### config.mk
export PLATFORM = asap7
export DESIGN_NAME = snn_bitserial_integrator
export DESIGN_NICKNAME = d
export VERILOG_FILES = /design/src/rtl/neuron_pkg.sv /design/src/rtl/piso_shreg.sv /design/src/rtl/snn_bitserial_integrator.sv
export SDC_FILE = /design/constraint.sdc
export NUM_CORES = 1
export LEC_CHECK = 0
export BUFFER_PORTS_ARGS = -buffer_cell BUFx4_ASAP7_75t_R
export CORE_ASPECT_RATIO = 2
export CORE_MARGIN = 1.5
export CORE_UTILIZATION = 50
export CORNER = WC
export CTS_CLUSTER_DIAMETER = 30
export CTS_CLUSTER_SIZE = 16
export DETAILED_ROUTE_END_ITERATION = 10
export PLACE_DENSITY = 0.7
export SLEW_MARGIN = 20
export SYNTH_ARGS = -nofsm -noshare
export SYNTH_HDL_FRONTEND = slang
export SYNTH_SLANG_ARGS = --single-unit
### constraint.sdc
# times in ps, capacitances in fF
create_clock -name clk -period 1020 [get_ports clk]
set_input_delay 102 -clock clk [delete_from_list [all_inputs] [get_ports clk]]
set_output_delay 102 -clock clk [all_outputs]
set_load 3 [all_outputs]
### src/rtl/neuron_pkg.sv
// Shared neuron types: accumulator FSM states and two's-complement saturation bounds.
package neuron_pkg;

  typedef enum logic [1:0] {
    IDLE  = 2'd0,
    ADD   = 2'd1,
    CHECK = 2'd2
  } nrn_state_e;

  function automatic int sat_max(input int w);
    return (1 << (w - 1)) - 1;
  endfunction

  function automatic int sat_min(input int w);
    return -(1 << (w - 1));
  endfunction

endpackage

### src/rtl/piso_shreg.sv
// Parallel-load, right-shift register with serial-in at the MSB; LSB is the serial output.
module piso_shreg #(
  parameter int W = 8
) (
  input  logic         clk,
  input  logic         rst_n,
  input  logic         load,
  input  logic [W-1:0] din,
  input  logic         shift,
  input  logic         sin,
  output logic [W-1:0] q
);

  always_ff @(posedge clk or negedge rst_n) begin
    if (!rst_n) begin
      q <= '0;
    end else if (load) begin
      q <= din;
    end else if (shift) begin
      q <= {sin, q[W-1:1]};
    end
  end

endmodule

### src/rtl/snn_bitserial_integrator.sv
// Bit-serial integrate-and-fire accumulator: streams V + weight LSB-first through an
// external full-adder cell, saturates the result and fires against a threshold.
module snn_bitserial_integrator
  import neuron_pkg::*;
#(
  parameter int W      = 8,
  parameter int THRESH = 64,
  parameter int V_REST = 0
) (
  input  logic         clk,
  input  logic         rst_n,
  input  logic         in_valid,
  output logic         in_ready,
  input  logic [W-1:0] in_weight,
  input  logic         clr,
  output logic         fa_a,
  output logic         fa_b,
  output logic         fa_c,
  input  logic         fa_sum,
  input  logic         fa_carry,
  output logic [W-1:0] v_out,
  output logic         spike,
  output logic         busy
);

  localparam int CW = (W > 1) ? $clog2(W) : 1;

  nrn_state_e state, next_state;

  logic [CW-1:0]       cnt;
  logic                carry_q;
  logic                c_msb;
  logic                w_msb;
  logic signed [W-1:0] v_q;
  logic                spike_q;
  logic                ld;
  logic                sh;
  logic                last_bit;
  logic [W-1:0]        sum_q;
  logic [W-1:0]        wt_q;
  logic signed [W-1:0] r;
  logic                fire;
  logic                unused_wt;

  function automatic logic signed [W-1:0] saturate(input logic ovf, input logic neg,
                                                   input logic signed [W-1:0] s);
    if (!ovf)
      return s;
    else if (neg)
      return $signed(W'(sat_min(W)));
    else
      return $signed(W'(sat_max(W)));
  endfunction

  // Only the weight LSB feeds the adder; the upper bits are just the shift path.
  assign unused_wt = ^wt_q[W-1:1];

  assign last_bit = (cnt == CW'(W - 1));

  piso_shreg #(.W(W)) u_wt (
    .clk  (clk),
    .rst_n(rst_n),
    .load (ld),
    .din  (in_weight),
    .shift(sh),
    .sin  (1'b0),
    .q    (wt_q)
  );

  piso_shreg #(.W(W)) u_sum (
    .clk  (clk),
    .rst_n(rst_n),
    .load (ld),
    .din  (v_q),
    .shift(sh),
    .sin  (fa_sum),
    .q    (sum_q)
  );

  always_ff @(posedge clk or negedge rst_n) begin
    if (!rst_n)
      state <= IDLE;
    else
      state <= next_state;
  end

  always_comb begin
    next_state = state;
    case (state)
      IDLE:    if (in_valid && !clr) next_state = ADD;
      ADD:     if (last_bit) next_state = CHECK;
      CHECK:   next_state = IDLE;
      default: next_state = IDLE;
    endcase
  end

  always_comb begin
    in_ready = 1'b0;
    ld       = 1'b0;
    sh       = 1'b0;
    fa_a     = 1'b0;
    fa_b     = 1'b0;
    fa_c     = 1'b0;
    busy     = (state != IDLE);
    case (state)
      IDLE: begin
        in_ready = !clr;
        ld       = in_valid && !clr;
      end
      ADD: begin
        sh   = 1'b1;
        fa_a = sum_q[0];
        fa_b = wt_q[0];
        fa_c = (cnt == '0) ? 1'b0 : carry_q;
      end
      default: ;
    endcase
  end

  // Overflow: carry into the MSB differs from carry out of it; the operands shared a sign.
  assign r    = saturate(c_msb ^ carry_q, w_msb, $signed(sum_q));
  assign fire = (r >= $signed(W'(THRESH)));

  always_ff @(posedge clk or negedge rst_n) begin
    if (!rst_n) begin
      cnt     <= '0;
      carry_q <= 1'b0;
      c_msb   <= 1'b0;
      w_msb   <= 1'b0;
      v_q     <= '0;
      spike_q <= 1'b0;
    end else begin
      spike_q <= 1'b0;
      case (state)
        IDLE: begin
          if (clr) begin
            v_q <= '0;
          end else if (in_valid) begin
            cnt     <= '0;
            carry_q <= 1'b0;
            w_msb   <= in_weight[W-1];
          end
        end
        ADD: begin
          cnt     <= cnt + 1'b1;
          carry_q <= fa_carry;
          if (last_bit) c_msb <= fa_c;
        end
        CHECK: begin
          if (fire) begin
            v_q     <= $signed(W'(V_REST));
            spike_q <= 1'b1;
          end else begin
            v_q <= r;
          end
        end
        default: ;
      endcase
    end
  end

  assign v_out = v_q;
  assign spike = spike_q;

endmodule

==> metrics.yaml, run 1 <==
route:
  viasPerCell: 5.80
  via_count: 1648
  drt_iter0_drc: 37
  wl_per_cell_um: 1.77
  wl_um: 503
  dr.pass1.iters: 3
  drtAntennaViolNets: 0
  drc: 0
final_layout:
  num-fill-cells: 270
  area_growth_pct: 23.8
  diodes: 0
  final_util_pct: 63.8
  final_nets: 225
  drive_above_1_share_pct: 27.4
  multi_input_comb_area_sq_um: 9.55
  seq_area_sq_um: 12.5
cts:
  clock_tree.buffer_depth: 2
  holdBufCountCts: 0
  htreeDepth: 2
  cts_made_buffers: 5
  clk_pin_slew_ps: 44
  ctsRootBufferMaster: "BUFx2"
  clk_latency_ps: 77
  postCtsSetupBuffers: 0
  cts_tree: "done"
  cts.repair.resized: 0
  cts.sinks: 33
logic_synthesis:
  synth_most_common_cell: "DFFASRHQNx1"
  netlist_area_sq_um: 24.6
  synth_top_area_share_pct: 50.9
  synth_top_area_cell: "DFFASRHQNx1"
  syn_area_per_cell_sq_um: 0.158
  synth_warnings: 1
  synth_area_leaders: "DFFASRHQNx1, AO21x1, OAI21x1"
  synthArstFlopShare_pct: 100
  syn_inst: 156
  synth_commonest_cells: "DFFASRHQNx1, INVx1, AO21x1"
  yosysSeqAreaShare_pct: 50.9
  ys_ff_latch: 33
  synth-main-ff-cell: "DFFASRHQNx1"
  synth_cell_types: 31
die:
  num_rows: 36
  die_h_um: 12.9
  die-area_sq_um: 103
  chipWidth_um: 7.96
  core_area_sq_um: 47.8
  ios: 28
  initial_core_util_pct: 51.5
placed_design:
  place.gp.congestion: 0.542
  port_buffers: 27
  dpl.hpwl_um: 389
min_path:
  min_path_type: "input port to async pin"
sta:
  finalCritPeriodShare_pct: 63.5
  grt_setup_unrepaired: "no"
  post-route-min-period_ps: 648
  worst_hold_slack_ps: 38.6
  relSlewSlack_pct: 45.2
  clock_skew_ps: 8.44
  setup_violations: 0
  fin_tns_setup_ps: 0
  max_freq_ghz: 1.54
  slew_violations: 0
  worst_slew_pin_slew_ps: 175
  hold_violations: 0
worst_setup_path:
  crit_arrival_ps: 546
  cp_max_fo: 15
  crit_chain: "NAND2x1 > BUFx2 > OR3x1 > INVx1 > BUFx4"
  critPathMaxStageDelay_ps: 164
  cp-end-kind: "output port"
  required_ps: 918
  crit_buf_inv: 3
  crit_family: "flip-flops"
  critPathKind: "flop to output port"
  slowest_stage: "DFFASRHQNx1"
  cp-start-kind: "flop"
pwr:
  p_leak_nw: 286
  pwr-share-clk_pct: 15.6
  combPwrFrac_pct: 46.1
  power_mw: 0.141
  seq_power_share_pct: 38.3
  p_int_mw: 0.0871
  p_switching_mw: 0.0538
  switching_share_pct: 38.1
  powerDensity_nw_per_um2: 4640
  vdd_drop_max_v: 0.00220
run_status:
  outcome: "completed"
grt:
  grt_pass1_wl_um: 796
  grt_start_max_net_pins: 34
  grt-ovfl-total: 0
  grt_pass1_vias: 1607
  grt_util_all_layers_pct: 6.22
job:
  cap_violations: 0
==> worst reg2reg max path: stages, from the launching register on <==
cell         delay, ps
DFFASRHQNx1        164
NAND2x1            115
BUFx2               93
NAND2x1             59
OAI21x1             30
==> cell usage in the layout (no fill, tap or decap) <==
cell type and n:
BUFx4 27, BUFx10 1, TIEHIx1 33, AO32x1 1, AOI21x1 2, OR3x1 5
OA22x2 4, AND3x1 11, NOR2x1 5, AND4x2 1, OA21x2 3, DFFASRHQNx1 33
OAI21x1 10, NAND2x1 4, XNOR2x2 1, XOR2x2 1, INVx1 23, AOI211x1 3
AOI22x1 1, NAND2x2 1, INVx5 1, AO221x2 2, AO21x1 14, OAI22x1 7
AO221x1 2, BUFx2 6, BUFx8 2, AND2x2 3, OA211x2 5
==> power by group through the flow <==
stage / combinational [mW] / sequential, mW / clock, mW
finish: 0.0651 / 0.0540 / 0.0220
global route: 0.0680 / 0.0551 / 0.0232
CTS: 0.0654 / 0.0541 / 0.0224
detailed placement: 0.0651 / 0.0549 / 0
global placement: 0.0648 / 0.0544 / 0
floorplan: 0.0597 / 0.0516 / 0
==> final timing paths <==
path | startpoint | endpoint | slack [ps] | cells past startpoint
max | state[1] | fa_c | 372 | 5
min | rst_n | carry_q | 39 | 1
max reg2reg | state[1] | u_sum.q[1] | 526 | 4
min reg2reg | v_out[5] | v_out[5] | 84 | 1
max in group asynchronous | rst_n | v_out[4] | 936 | 1
min in group clk | in_weight[2] | u_wt.q[2] | 59 | 2
==> layout make-up <==
class / count / share of cell area, %
multi-input cells: 86 / 31.4
flip-flops and latches: 33 / 41.1
tie cells: 33 / 4.74
inverters: 24 / 3.64
well taps: 72 / 6.89
clock buffers: 8 / 3.02
repair buffers: 28 / 9.29
==> sequential cells by signal, indices dropped and copies added, names as in the netlist <==
register	count
c_msb	1
carry_q	1
cnt	3
spike	1
state	2
u_sum.q	8
u_wt.q	8
v_out	8
w_msb	1
==> per-layer routing <==
metal / part of all wire, % / wire, um / GRT usage (%) / up-vias
M2: 32 / 160 / 11.5 / 943
M1: - / - / - / 609
M7: 0 / 0 / 0 / -
M5: 4.4 / 22 / 2.37 / 0
M3: 57 / 287 / 14.1 / 78
M6: 0 / 0 / 0 / 0
M4: 6.2 / 31 / 1.88 / 18
==> through the flow <==
step	cell area, sq um	instances	worst slack (ps)
3_3_place_gp	29.5	276	475
6_report	30.5	284	372
3_5_place_dp	29.5	276	465
5_1_grt	30.5	284	351
4_1_cts	30.5	284	373
2_1_floorplan	26.0	188	626
==> cell families after synthesis <==
| kind of cell | count (synthesis) | share of synthesized area, % |
|---|---|---|
| DFF | 33 | 50.9 |
| xor gates and xnor gates | 2 | 1.30 |
| and+or+nand+nor | 30 | 11.0 |
| other | 1 | 0.178 |
| buffers and inverters | 36 | 10.1 |
| AOI/OAI and AO/OA | 54 | 26.5 |
Note: power is estimated with default switching activity, not from simulation.
==> inputs of run 2 (changes only) <==
Settings changed: PLACE_DENSITY 0.7 to 0.72.
Clock period 1020 ps to 524 ps, I/O delays scaled along.
==> run 2 against run 1 <==
  * Non-clock buffer count up 4
  * Hold slack worse by 31 ps
  * Clock skew is 1.4 ps lower
  * Critical endpoint unchanged
  * Die area did not move
==> metrics.yaml, run 2 (same netlist as run 1, synthesis figures left out) <==
die:
  num_rows: 36  # unchanged
  initial_core_util_pct: 51.5  # unchanged
  die-area_sq_um: 103  # unchanged
  ios: 28  # unchanged
  die_h_um: 12.9  # unchanged
  core_area_sq_um: 47.8  # unchanged
  chipWidth_um: 7.96  # unchanged
sta:
  max_freq_ghz: 2.05
  fin_tns_setup_ps: 0  # unchanged
  post-route-min-period_ps: 487
  finalCritPeriodShare_pct: 93.0
  worst_slew_pin_slew_ps: 139  # -36.4 ps
  setup_violations: 0  # unchanged
  hold_violations: 0  # unchanged
  worst_hold_slack_ps: 8.01  # -30.6 ps
  grt_setup_unrepaired: "no"
  clock_skew_ps: 7.04  # -1.40 ps
  slew_violations: 0  # unchanged
  relSlewSlack_pct: 56.6  # +11 points
run_status:
  outcome: "completed"
cts:
  cts_made_buffers: 5  # unchanged
  ctsRootBufferMaster: "BUFx2"
  clock_tree.buffer_depth: 2  # unchanged
  cts_tree: "done"
  cts.sinks: 33  # unchanged
  clk_pin_slew_ps: 46  # +2 ps
  htreeDepth: 2  # unchanged
  clk_latency_ps: 76  # about the same
worst_setup_path:
  slowest_stage: "DFFASRHQNx1"
  r2r_cells: 5  # +1
  r2r_end: "u_sum.q[1]"
  cp-end-kind: "output port"
  required_ps: 472  # -446 ps
  critPathMaxStageDelay_ps: 146  # -18 ps
  ff2ff_setup_slack_ps: 87  # -439 ps
  crit_arrival_ps: 435  # -111 ps
  cp-start-kind: "flop"
  r2r_start: "state[0]"
  crit_chain: "NAND2x1 > BUFx2 > OR3x1 > INVx1 > BUFx4"
  cp_max_fo: 16  # +1
  critPathKind: "flop to output port"
placed_design:
  dpl.hpwl_um: 384  # -1.3%
  place.gp.congestion: 0.553  # +2.0%
  port_buffers: 27  # unchanged
  post_dp_cell_area_sq_um: 29.7  # +0.49%
route:
  m2Wirelength_um: 152  # -5.0%
  dr.pass1.iters: 4  # +1
  drtAntennaViolNets: 0  # unchanged
  drc: 0  # unchanged
  wl_per_cell_um: 1.75  # -1.2%
  wl_m4_um: 42  # +35%
  viasPerCell: 5.73  # -1.2%
  drt_iter0_drc: 82  # +120%
  wl_um: 504  # +0.20%
  dr_wl_m3_um: 289  # +0.70%
  via_count: 1651  # +0.18%
final_layout:
  diodes: 0  # unchanged
  area_growth_pct: 25.0
  drive_above_1_share_pct: 28.7  # +1.3 points
  final_cell_mix: "DFFASRHQNx1, TIEHIx1, BUFx4"
  design_area_sq_um: 30.7  # +0.96%
  final_nets: 229  # +1.8%
pwr:
  p_leak_nw: 291  # +1.6%
  vdd_drop_max_v: 0.00379  # +72%
  powerDensity_nw_per_um2: 9000  # +94%
grt:
  grt_start_max_net_pins: 34  # unchanged
  grt_pass1_wl_um: 811  # +1.9%
  grt-ovfl-total: 0  # unchanged
  grt_pass1_vias: 1637  # +1.9%
  grt_util_all_layers_pct: 6.34  # +0.12 points
job:
  cap_violations: 0  # unchanged
min_path:
  min_path_type: "input port to async pin"
## run 2: stage by stage
| step | std cells | util (%) | power (mW) | worst slack, ps |
|---|---|---|---|---|
| 2_1_floorplan | 188 | - | 0.216 | 165 |
| 3_3_place_gp | 278 | 62.1 | 0.232 | 95.2 |
| 3_5_place_dp | 278 | 62.1 | 0.234 | 88.1 |
| 4_1_cts | 288 | 64.4 | 0.277 | 33.8 |
| 5_1_grt | 288 | 64.4 | 0.287 | 15.5 |
| 6_report | 288 | 64.4 | 0.277 | 36.5 |
## run 2: power by group
| part | switching, mW | internal [mW] |
|---|---|---|
| sequential | 0.0217 | 0.0812 |
| clock | 0.0193 | 0.0239 |
| combinational | 0.0647 | 0.0658 |
## run 2: worst max-delay path by stage
stage	startpoint	end	slack (ps)
floorplan	state[1]	v_out[0]	165
global placement	state[0]	fa_c	95
detailed placement	state[0]	fa_c	88
CTS	state[1]	fa_c	34
global route	state[1]	fa_c	15
finish	state[1]	fa_c	37
## run 2: what timing repair did
item                       4_1_cts  5_1_grt
hold buffers                     1        0
gates resized for setup          0        0
hold endpoints to repair        33        0
setup endpoints to repair        1        0
setup buffers                    1        0
## run 2: cell type report
class | instances | area (sq um)
clock buffers | 8 | 0.919
inverters | 24 | 1.11
repair buffers | 32 | 3.12
tie cells | 33 | 1.44
fillers | 256 | 17.0
flip-flops and latches | 33 | 12.5
well taps | 72 | 2.10
multi-input cells | 86 | 9.55
## run 2: worst max-delay path: cells and delay by family (launching register included)
kind                   cells  cell delay (ps)
AND/OR/NAND/NOR            2               82
flip-flops                 1              146
buffers and inverters      3              129
## run 2: metal layers
metal	global-route usage [%]	part of all wire, %	up-vias
M7	0	0	-
M6	0	0	0
M5	2.21	4.0	0
M4	2.18	8.3	19
M3	14.3	57	98
M2	11.9	30	917
M1	-	-	617
